$ cat config.mk
export PLATFORM = ihp-sg13g2
export DESIGN_NAME = radix_stage_ctrl
export DESIGN_NICKNAME = d
export VERILOG_FILES = /design/src/rtl/radix_stage_ctrl_pkg.sv /design/src/rtl/radix_stage_ctrl_delay.sv /design/src/rtl/radix_stage_ctrl.sv
export SDC_FILE = /design/constraint.sdc
export NUM_CORES = 1
export LEC_CHECK = 0
export BUFFER_PORTS_ARGS = -buffer_cell sg13g2_buf_2
export CAP_MARGIN = 20
export CORE_ASPECT_RATIO = 1.1
export CORE_UTILIZATION = 40
export DETAILED_ROUTE_END_ITERATION = 10
export GPL_ROUTABILITY_DRIVEN = 1
export HOLD_SLACK_MARGIN = 0.03
export PLACE_DENSITY = 0.68
export SETUP_SLACK_MARGIN = 0.1
export SLEW_MARGIN = 20
export SYNTH_ARGS = -nofsm -noshare
export SYNTH_HDL_FRONTEND = slang
export SYNTH_HIERARCHICAL = 1
export SYNTH_SLANG_ARGS = --single-unit
$ cat constraint.sdc
create_clock -name clk -period 1.5 [get_ports clk]
set_input_delay 0.3 -clock clk [delete_from_list [all_inputs] [get_ports clk]]
set_output_delay 0.3 -clock clk [all_outputs]
set_load 0.05 [all_outputs]
$ cat src/rtl/radix_stage_ctrl_pkg.sv
// radix_stage_ctrl_pkg: shared state codes, output-mux selects and error bit indices for the radix-2 stage
package radix_stage_ctrl_pkg;
  typedef enum logic [1:0] {S_IDLE, S_FILL, S_WAIT, S_DRAIN} state_t;
  localparam logic [1:0] OUT_SEL_NONE = 2'b00;
  localparam logic [1:0] OUT_SEL_Y1 = 2'b01;
  localparam logic [1:0] OUT_SEL_MULT = 2'b10;
  localparam int ERR_OVF = 0;
  localparam int ERR_UDF = 1;
  localparam int ERR_COL = 2;
endpackage

$ cat src/rtl/radix_stage_ctrl_delay.sv
// valid_delay_line: 1-bit shift register delaying a valid strobe by DEPTH cycles, async reset
module valid_delay_line #(
  parameter int DEPTH = 1
) (
  input  logic clk,
  input  logic rst,
  input  logic d,
  output logic q
);
  if (DEPTH == 1) begin : g_one
    // single flop when only one cycle of delay is needed
    always_ff @(posedge clk or posedge rst)
      if (rst) q <= 1'b0;
      else q <= d;
  end else begin : g_sr
    logic [DEPTH-1:0] sr;
    // shift the strobe in at bit 0; the oldest sample leaves at the top
    always_ff @(posedge clk or posedge rst)
      if (rst) sr <= '0;
      else sr <= {sr[DEPTH-2:0], d};
    assign q = sr[DEPTH-1];
  end
endmodule

$ cat src/rtl/radix_stage_ctrl.sv
// radix_stage_ctrl: radix-2 DIF stage sequencer (y2 FIFO fill/drain, twiddle addressing, output mux); optional frame_cnt port under RADIX_STAGE_CTRL_STATS_EN
module radix_stage_ctrl
  import radix_stage_ctrl_pkg::*;
#(
  parameter int TF_NUM      = 8,
  parameter int TF_ADDR_LEN = 3,
  parameter int Y1_DELAY    = 20,
  parameter int MULT_LAT    = 17
) (
  input  logic                   clk,
  input  logic                   rst,
  input  logic                   bfly_valid,
  input  logic                   fifo_full,
  input  logic                   fifo_empty,
  output logic                   in_ready,
  output logic                   fifo_wr_en,
  output logic                   fifo_rd_en,
  output logic                   tf_en,
  output logic [TF_ADDR_LEN-1:0] tf_addr,
  output logic [1:0]             out_sel,
  output logic                   frame_done,
  output logic [2:0]             err
`ifdef RADIX_STAGE_CTRL_STATS_EN
  ,
  output logic [15:0]            frame_cnt
`endif
);
  localparam int START_GAP = Y1_DELAY - MULT_LAT - 1;
  localparam int CW = TF_ADDR_LEN + 1;
  localparam int GW = $clog2(START_GAP + 2);
  state_t state, state_nx;
  logic [CW-1:0] fill_cnt, fill_nx;
  logic [GW-1:0] gap, gap_nx;
  logic [TF_ADDR_LEN-1:0] addr, addr_nx;
  logic [2:0] err_nx;
  logic acc, last_wr, y1_tap, mult_tap;
  assign in_ready = state == S_IDLE || state == S_FILL;
  assign acc = bfly_valid & in_ready;
  assign fifo_wr_en = acc & ~fifo_full;
  assign fifo_rd_en = (state == S_DRAIN) & ~fifo_empty;
  assign tf_en = fifo_rd_en;
  assign tf_addr = addr;
  assign frame_done = state == S_DRAIN && addr == TF_ADDR_LEN'(TF_NUM - 1);
  assign last_wr = fifo_wr_en && (state == S_IDLE ? TF_NUM == 1 : fill_cnt == CW'(TF_NUM - 1));
  assign out_sel = mult_tap ? OUT_SEL_MULT : y1_tap ? OUT_SEL_Y1 : OUT_SEL_NONE;
  valid_delay_line #(.DEPTH(Y1_DELAY)) u_y1_dly (
    .clk (clk),
    .rst (rst),
    .d   (acc),
    .q   (y1_tap)
  );
  valid_delay_line #(.DEPTH(MULT_LAT + 1)) u_mult_dly (
    .clk (clk),
    .rst (rst),
    .d   (fifo_rd_en),
    .q   (mult_tap)
  );
  // frame sequencing: fill the y2 FIFO, wait out the y1/mult latency gap, then drain it
  always_comb begin
    state_nx = state;
    fill_nx = fill_cnt;
    gap_nx = gap;
    addr_nx = addr;
    case (state)
      S_IDLE, S_FILL: begin
        if (fifo_wr_en) fill_nx = fill_cnt + 1'b1;
        if (last_wr) begin
          fill_nx = '0;
          gap_nx = GW'(START_GAP);
          state_nx = START_GAP == 0 ? S_DRAIN : S_WAIT;
        end else if (fifo_wr_en) state_nx = S_FILL;
      end
      S_WAIT: begin
        gap_nx = gap - 1'b1;
        if (gap == GW'(1)) state_nx = S_DRAIN;
      end
      S_DRAIN: begin
        addr_nx = addr + 1'b1;
        if (frame_done) begin
          addr_nx = '0;
          state_nx = S_IDLE;
        end
      end
      default: state_nx = S_IDLE;
    endcase
  end
  // sticky error flags: dropped write, read from empty FIFO, both mux taps at once
  always_comb begin
    err_nx = err;
    err_nx[ERR_OVF] = err[ERR_OVF] | (bfly_valid & ~fifo_wr_en);
    err_nx[ERR_UDF] = err[ERR_UDF] | ((state == S_DRAIN) & fifo_empty);
    err_nx[ERR_COL] = err[ERR_COL] | (y1_tap & mult_tap);
  end
  // state and counter registers
  always_ff @(posedge clk or posedge rst)
    if (rst) begin
      state <= S_IDLE;
      fill_cnt <= '0;
      gap <= '0;
      addr <= '0;
      err <= '0;
    end else begin
      state <= state_nx;
      fill_cnt <= fill_nx;
      gap <= gap_nx;
      addr <= addr_nx;
      err <= err_nx;
    end
`ifdef RADIX_STAGE_CTRL_STATS_EN
  // completed-frame counter, wraps naturally at 16 bits
  always_ff @(posedge clk or posedge rst)
    if (rst) frame_cnt <= '0;
    else frame_cnt <= frame_cnt + 16'(frame_done);
`endif
endmodule

==> run metrics, run 1 <==
status finished, final reports clean; Top Usage Layer GRT Metal2; fin crit share 85.2%; post-route ant nets 0; row count 24; max incr delay on CP 250 ps; pwr dens 1000 nW/µm²; initial antenna violation count 0; vias in the first global route 886; routed length per instance 25.3 µm; Reg2Reg Depth 4; synth unique cells 26; worst rel slew slack roughly 90%; Yosys top cell area share 82.3%; largest area contributor in the netlist dfrbpq_1; Max-Cap Viols 0; via total after detailed routing 858; GPL Wtd Cong 0.499; Antenna diodes 0; CP arrival 980 ps; grt Metal2 use under 10%; number of setup violations in the final report 0; RSZ-0062 raised after global routing no; reg-to-reg critical path endpoint gap[1]; largest net degree at the start of global routing 9; die area 15100 µm²; Top Family by Delay on Critical Path simple AND/OR/NAND/NOR gates; most used cell, CP nor2_2; GRT Metal3 Usage between 6 and 7%; crit path max fanout 6; CP max stage cell dfrbpq_1; Hold Path End u_y1_dly/g_sr.sr[15]; prevailing post-synth register cell dfrbpq_1; TNS Setup 0 ps; Startpoint Class flip-flop; most frequent cells in the layout dfrbpq_1, buf_2, buf_1; Well Taps 0; DRC viols 0; Gate Count Post-Synth approximately 110; share of cells above drive strength 1 between 20% and 30%; IO Count 18; drt initial violations 75; CP Cell Sequence inv_2, nor2_2, nand3_1, nor2_2, buf_8; Worst Hold Margin 196 ps; vias per cell 6.00; final wirelength around 3600 µm; Placed Area 3270 µm²; cts bufs inserted 9; Metal4 GRT Util 0%; Crit. End Element output port; final hold viol count 0; design area 3470 µm²; nets 146; commonest non-fill, non-tap cell in the layout dfrbpq_1; CTS Sinks 52; Achievable Freq 783 MHz; grt total ovfl 0; RR Startpoint fill_cnt[0]; Hold Path Cell Cnt 0; Slew @ Worst Pin 228 ps; Skew-Pair Late Insertion Delay 220 ps; min cycle time layout 1280 ps; core area around 7600 µm²; max-fanout violation count 0; Starting Density between 40% and 50%; Post-Syn Area slightly above 3000 µm²; Root Driver buf_4; Mean Syn Cell Area 29.2 µm²; H-tree levels 3; clock slew at reported path FFs about 50 ps; Die Y 127 µm; critical path class reg -> out; Worst Hold Class reg -> reg; Post-Syn Nets 111; first-pass GRT wire length roughly 5700 µm; synthesis-stage register bit count between 50 and 60; Pins Over Slew Limit 0; leakage dissipation 274 nW; Die Width 119 µm; Worst IR Drop VDD 0.00352 V; Buf/Inv on CP 2; YS warnings 5; CP required 1200 ps; GRT Util Overall 3.65%; Layout area overhead 12.0%; CTS tree built; Final Skew 3.54 ps; reg2reg setup slack 590 ps; HPWL Detailed 2500 µm; ranking of synthesized cells by area dfrbpq_1, xnor2_1, nand3_1, inv_1, xor2_1; CTS max path bufs 2; buffers added on ports 17; first-pass iteration count of the detailed router 4; hold path start u_y1_dly/g_sr.sr[14]; register area share after synthesis 82.3%
==> layout make-up <==
class                      count  area (µm²)
clock inverter                 4        21.8
inverter                       8        49.0
clock buffer                   9         131
sequential                    52        2550
multi-input combinational     43         475
timing repair buffer          27         241
fill                         437        4110
==> through the flow <==
| stage | total power [mW] | cells | utilization [%] | setup WS, ps |
|---|---|---|---|---|
| 5_1_grt | 3.61 | 143 | 45.8 | 108 |
| 6_report | 3.47 | 143 | 45.8 | 223 |
| 2_1_floorplan | 2.85 | 106 | - | 199 |
| 3_3_place_gp | 2.96 | 127 | 43.2 | 395 |
| 4_1_cts | 3.49 | 141 | 45.4 | 131 |
| 3_5_place_dp | 2.98 | 127 | 43.2 | 313 |
==> timing repair <==
| item | in CTS | in global routing |
|---|---|---|
| pin swaps | 2 | 1 |
| hold buffers | 0 | 0 |
| endpoints found under the setup margin | 1 | 1 |
| setup buffers | 1 | 2 |
| gates resized for setup | 2 | 3 |
==> report_power, final <==
group	internal [mW]	switching, mW
Combinational	0.174	0.300
Sequential	2.37	0.126
Clock	0.229	0.269
==> state kept, by name, summed over array words and instances (netlist names) <==
signal	flops
err	3
fill_cnt	4
gap	2
state	2
tf_addr	3
u_mult_dly/g_sr.sr	18
u_y1_dly/g_sr.sr	20
==> per-layer routing <==
metal,vias to the layer above,routed length [µm]
Metal1,456,-
Metal5,-,0
Metal4,0,35
Metal3,9,1650
Metal2,393,1930
==> how the worst max path moves through the flow <==
| stage | slack (ps) | depth (start not counted) | start | end |
|---|---|---|---|---|
| after CTS | 130 | 5 | state[0] | frame_done |
| after global placement | 390 | 5 | state[1] | frame_done |
| after global routing | 110 | 5 | state[1] | frame_done |
| after floorplan | 200 | 3 | state[1] | tf_en |
| after detailed placement | 310 | 5 | state[1] | frame_done |
| final | 220 | 5 | state[0] | frame_done |
==> worst register-to-register path, stage by stage, from the launching register on <==
cell,delay [ps]
dfrbpq_1,220
nand3_1,180
nor3_2,140
nand3b_1,160
a21oi_1,100
==> cell families after synthesis <==
| group | Yosys count | share of synthesized area, % |
|---|---|---|
| XOR/XNOR | 6 | 2.81 |
| flip-flops | 52 | 82.3 |
| AO/OA/AOI/OAI | 8 | 2.64 |
| AND/OR/NAND/NOR | 27 | 8.32 |
| multiplexers | 2 | 1.23 |
| buffers and inverters | 11 | 2.75 |
==> synthesized netlist by cell type, types with 2 or more instances <==
| cell type | n |
|---|---|
| nand3_1 | 4 |
| inv_2 | 2 |
| a21o_1 | 2 |
| nor4_1 | 2 |
| nor2_2 | 2 |
| a21oi_1 | 2 |
| nor3_1 | 3 |
| o21ai_1 | 3 |
| buf_1 | 2 |
| nand2b_1 | 3 |
| xor2_1 | 2 |
| nor2_1 | 3 |
| inv_1 | 6 |
| xnor2_1 | 4 |
| nand2_1 | 3 |
| dfrbpq_1 | 52 |
| nor2b_1 | 2 |
No activity file was read; power rests on OpenSTA's default activity.
==> run 2, diff against run 1 <==
--- a/config.mk
+++ b/config.mk
@@ -16,3 +16,3 @@
 export SETUP_SLACK_MARGIN = 0.1
-export SLEW_MARGIN = 20
+export SLEW_MARGIN = 25
 export SYNTH_ARGS = -nofsm -noshare
==> constraint.sdc (replaced) <==
create_clock -name clk -period 1.5 [get_ports clk]
set_input_delay 0.075 -clock clk [delete_from_list [all_inputs] [get_ports clk]]
set_output_delay 0.075 -clock clk [all_outputs]
set_load 0.05 [all_outputs]
==> run 2 against run 1 <==
Core utilization is 0.24 points lower; via count up 0.35%; clock skew about the same; wire length increased by 2.5%; combinational power down 1%.
==> run metrics, run 2 (synthesis gave the netlist of run 1 again) <==
initial antenna violation count 0; first-pass GRT wire length 6050 µm; vias in the first global route approximately 920; fin crit share between 70 and 80%; number of setup violations in the final report 0; status finished, final reports clean; Final Power 3.47 mW; Crit. End Element output port; buffers added on ports 17; Skew-Pair Late Insertion Delay 230 ps; min cycle time layout 1170 ps; RR Startpoint state[0]; pwr dens 1000 nW/µm²; CTS tree built; Die Y 127 µm; reg-to-reg critical path endpoint state[0]; Worst Hold Margin between 50 and 60 ps; Antenna diodes 0; post-route ant nets 0; CP Cell Sequence inv_1, nor2_2, nand3_1, nor2_1, buf_2; Starting Density slightly above 40%; Startpoint Class flip-flop; CTS Sinks 52; Worst IR Drop VDD 0.00398 V; final wirelength 3710 µm; Well Taps 0; GPL Wtd Cong a little under 0.5; row count 24; Worst Hold Class in -> reg; CTS max path bufs 2; Max-Cap Viols 0; RSZ-0062 raised after global routing no; core area between 7000 and 8000 µm²; crit path max fanout 6; IO Count 18; Reg2Reg Depth 4; hold path start fifo_full; via total after detailed routing 861; postcts setup bufs 0; worst setup margin 335 ps; final hold viol count 0; commonest non-fill, non-tap cell in the layout dfrbpq_1; crit path to frame_done; leakage dissipation around 280 nW; Layout area overhead 11.4%; Largest Register u_y1_dly/g_sr.sr; cts bufs inserted 9; Regs by FF count u_y1_dly/g_sr.sr: 20 flops, u_mult_dly/g_sr.sr: 18 flops, fill_cnt: 4 flops; # resized after CTS 0; max-fanout violation count 0; vias per cell between 6 and 7; TNS Setup 0 ps; HPWL Detailed 2650 µm; DRC viols 0; Slew @ Worst Pin 223 ps; nets ~150; Final Skew about 3.7 ps; CP Launch Point state[0]; GRT Util Overall around 3.8%; max incr delay on CP 240 ps; critical path class reg -> out; CP max stage cell dfrbpq_1; Die Width 119 µm; Place WS approximately 570 ps; Root Driver buf_4; H-tree levels 3; drt initial violations 76; Largest register FFs 20; CTS Hold Bufs 2; worst rel slew slack between 90 and 100%; most frequent cells in the layout dfrbpq_1, buf_2, inv_1; CP required 1420 ps; routed length per instance 26.1 µm; first-pass iteration count of the detailed router 4; CP arrival between 1000 and 1500 ps; Achievable Freq between 800 and 900 MHz; share of cells above drive strength 1 23.2%; clock slew at reported path FFs 50 ps; die area between 15000 and 20000 µm²; largest net degree at the start of global routing 9; reg2reg setup slack ~610 ps; Pins Over Slew Limit 0; grt total ovfl 0
-- run 2: worst min path at each step --
stage / end / slack (ps) / cells past startpoint
5_1_grt: err[0] / 30 / 3
6_report: err[0] / 60 / 3
2_1_floorplan: u_y1_dly/g_sr.sr[0] / 160 / 1
3_3_place_gp: u_y1_dly/g_sr.sr[15] / 180 / 0
4_1_cts: err[0] / 40 / 3
3_5_place_dp: u_mult_dly/g_sr.sr[6] / 180 / 0
-- run 2: report_power, final --
part / internal [mW] / switching [mW] / total (mW)
clock: 0.229 / 0.277 / 0.506
combinational: 0.166 / 0.301 / 0.467
sequential: 2.37 / 0.122 / 2.49
-- run 2: layout make-up --
type | count | area (µm²)
clock buffer | 9 | 131
clock inverter | 4 | 21.8
fill | 431 | 4130
inverter | 8 | 47.2
multi-input combinational | 43 | 464
sequential | 52 | 2550
timing repair buffer | 26 | 238
-- run 2: critical path: cells and delay by family (launching register included) --
| family | cells | cell delay, ps |
|---|---|---|
| DFF | 1 | 240 |
| and+or+nand+nor | 3 | 350 |
| buffers and inverters | 2 | 270 |
-- run 2: metrics by stage --
step                      std cells  util, %  cell area (µm²)
final                           142     45.5             3450
after detailed placement        127     43.1             3260
after global placement          127     43.1             3260
after CTS                       142     45.5             3450
after global routing            142     45.5             3450
after floorplan                 106        -             3100
-- run 2: metal layers --
| layer | vias up | global-route usage [%] | routed length, µm |
|---|---|---|---|
| Metal4 | 0 | 0.223 | 66 |
| Metal2 | 396 | 9.01 | 1960 |
| Metal1 | 455 | - | - |
| Metal3 | 10 | 6.46 | 1690 |
| Metal5 | - | 0 | 0 |
==> run 3, diff against run 2 <==
Settings changed: PLACE_DENSITY 0.68 to 0.7.
Clock period 1.5 ns to 1 ns, I/O delays scaled along.
==> run 3 against run 2 <==
Power is 54% higher; clock skew about the same; register-to-register slack got worse by 500 ps; via count up 2.3%; first-iteration DRC count is 6.6% lower; cell area increased by 5.9%; non-clock buffer count increased by 11; cell count is 7.7% higher; critical path type unchanged.
==> run metrics, run 3 (synthesis gave the netlist of run 1 again) <==
Worst Hold Class in -> async; Starting Density 40.9%; row count 24; Final Skew 3.55 ps; max-fanout violation count 0; Final Power 5.35 mW; GPL Wtd Cong 0.491; initial antenna violation count 0; leakage dissipation between 200 and 300 nW; HPWL Detailed 2480 µm; GRT Util Overall just under 4%; CP required 950 ps; Root Driver buf_4; routed length per instance ~24 µm; Worst IR Drop VDD 0.00467 V; commonest non-fill, non-tap cell in the layout dfrbpq_1; grt total ovfl 0; final cell count without fillers 153; Layout area overhead 17.9%; Achievable Freq 1110 MHz; first-pass GRT wire length 6230 µm; Antenna diodes 0; Die Width 119 µm; CP Cell Sequence buf_1, buf_8, nor2_2, buf_8; Well Taps 0; buffers added on ports 17; RSZ-0062 raised after global routing yes; CTS max path bufs 2; CTS tree built; dpl cells 129; DRC viols 0; most frequent cells in the layout dfrbpq_1, buf_2, buf_1; largest net degree at the start of global routing 9; final-layout fill cell count 435; first-pass iteration count of the detailed router 3; RR Startpoint state[1]; final hold viol count 0; most used cell, CP buf_8; final core utilization 48.2%; Startpoint Class flip-flop; final wirelength 3650 µm; number of setup violations in the final report 0; Skew-Pair Late Insertion Delay around 230 ps; status finished, final reports clean; Top Family by Delay on Critical Path buffers and inverters; vias in the first global route 1000; Buf/Inv on CP 3; IO Count 18; CP Launch Point state[1]; TNS Setup 0 ps; min cycle time layout 902 ps; CP Depth 4; CP arrival 850 ps; die area 15100 µm²; Pins Over Slew Limit 0; Slew @ Worst Pin 206 ps; post-route ant nets 0; Crit. End Element output port; critical path class reg -> out; vias per cell 5.76; Largest Register u_y1_dly/g_sr.sr; max incr delay on CP 210 ps; Regs by FF count u_y1_dly/g_sr.sr: 20 flops, u_mult_dly/g_sr.sr: 18 flops, fill_cnt: 4 flops; Reg2Reg Depth 6; reg-to-reg critical path endpoint fill_cnt[1]; reg2reg setup slack 110 ps; CTS Sinks 52; Die Y between 100 and 150 µm; share of cells above drive strength 1 28.1%; CP max stage cell dfrbpq_2; worst rel slew slack roughly nine tenths; fin crit share 90.2%; via total after detailed routing 881; crit path to fifo_wr_en; core area 7580 µm²; nets 156; clock slew at reported path FFs 40 ps; Largest register FFs 20; pwr dens 1460 nW/µm²; cts bufs inserted 9; Max-Cap Viols 0; H-tree levels 3; drt initial violations 71; crit path max fanout 4
[run 3: what timing repair did]
| item | CTS | global route |
|---|---|---|
| hold buffers | 3 | 0 |
| setup buffers | 5 | 3 |
| resized for setup | 11 | 6 |
| pin swaps | 2 | 5 |
| hold endpoints to repair | 4 | 0 |
| endpoints found under the setup margin | 4 | 8 |
[run 3: worst min path at each step]
| stage | start | endpoint | slack, ps | depth (start not counted) |
|---|---|---|---|---|
| after floorplan | bfly_valid | u_y1_dly/g_sr.sr[0] | 140 | 1 |
| after global placement | u_y1_dly/g_sr.sr[4] | u_y1_dly/g_sr.sr[5] | 190 | 0 |
| after detailed placement | u_mult_dly/g_sr.sr[5] | u_mult_dly/g_sr.sr[6] | 180 | 0 |
| after CTS | rst | u_mult_dly/g_sr.sr[8] | 80 | 2 |
| after global routing | rst | u_mult_dly/g_sr.sr[8] | 80 | 2 |
| final | rst | u_y1_dly/g_sr.sr[14] | 80 | 2 |
[run 3: area by class of cell]
type / count / area [µm²] / area share (%)
Timing Repair Buffer: 37 / 405 / 11.1
Clock inverter: 4 / 21.8 / 0.596
Sequential cell: 52 / 2550 / 69.8
Clock buffer: 9 / 131 / 3.58
Inverter: 8 / 58.1 / 1.59
Multi-Input combinational cell: 43 / 486 / 13.3
[run 3: per-layer routing]
layer,track usage [%],wire [µm],vias up
Metal1,-,-,478
Metal3,6.17,1670,2
Metal5,0,0,-
Metal4,0,5,0
Metal2,9.77,1980,401
[run 3: report_power, final]
| part | internal, mW | total, mW | switching (mW) |
|---|---|---|---|
| Clock | 0.343 | 0.749 | 0.406 |
| Sequential | 3.56 | 3.74 | 0.179 |
| Combinational | 0.349 | 0.855 | 0.506 |
[run 3: through the flow]
stage | setup slack (ps) | hold WS, ps | cell area (µm²)
finish | 97.8 | 79.6 | 3650
global route | 3.01 | 78.8 | 3650
CTS | 79.3 | 75.8 | 3580
detailed placement | 131 | 184 | 3290
global placement | 168 | 187 | 3290
floorplan | 110 | 139 | 3130
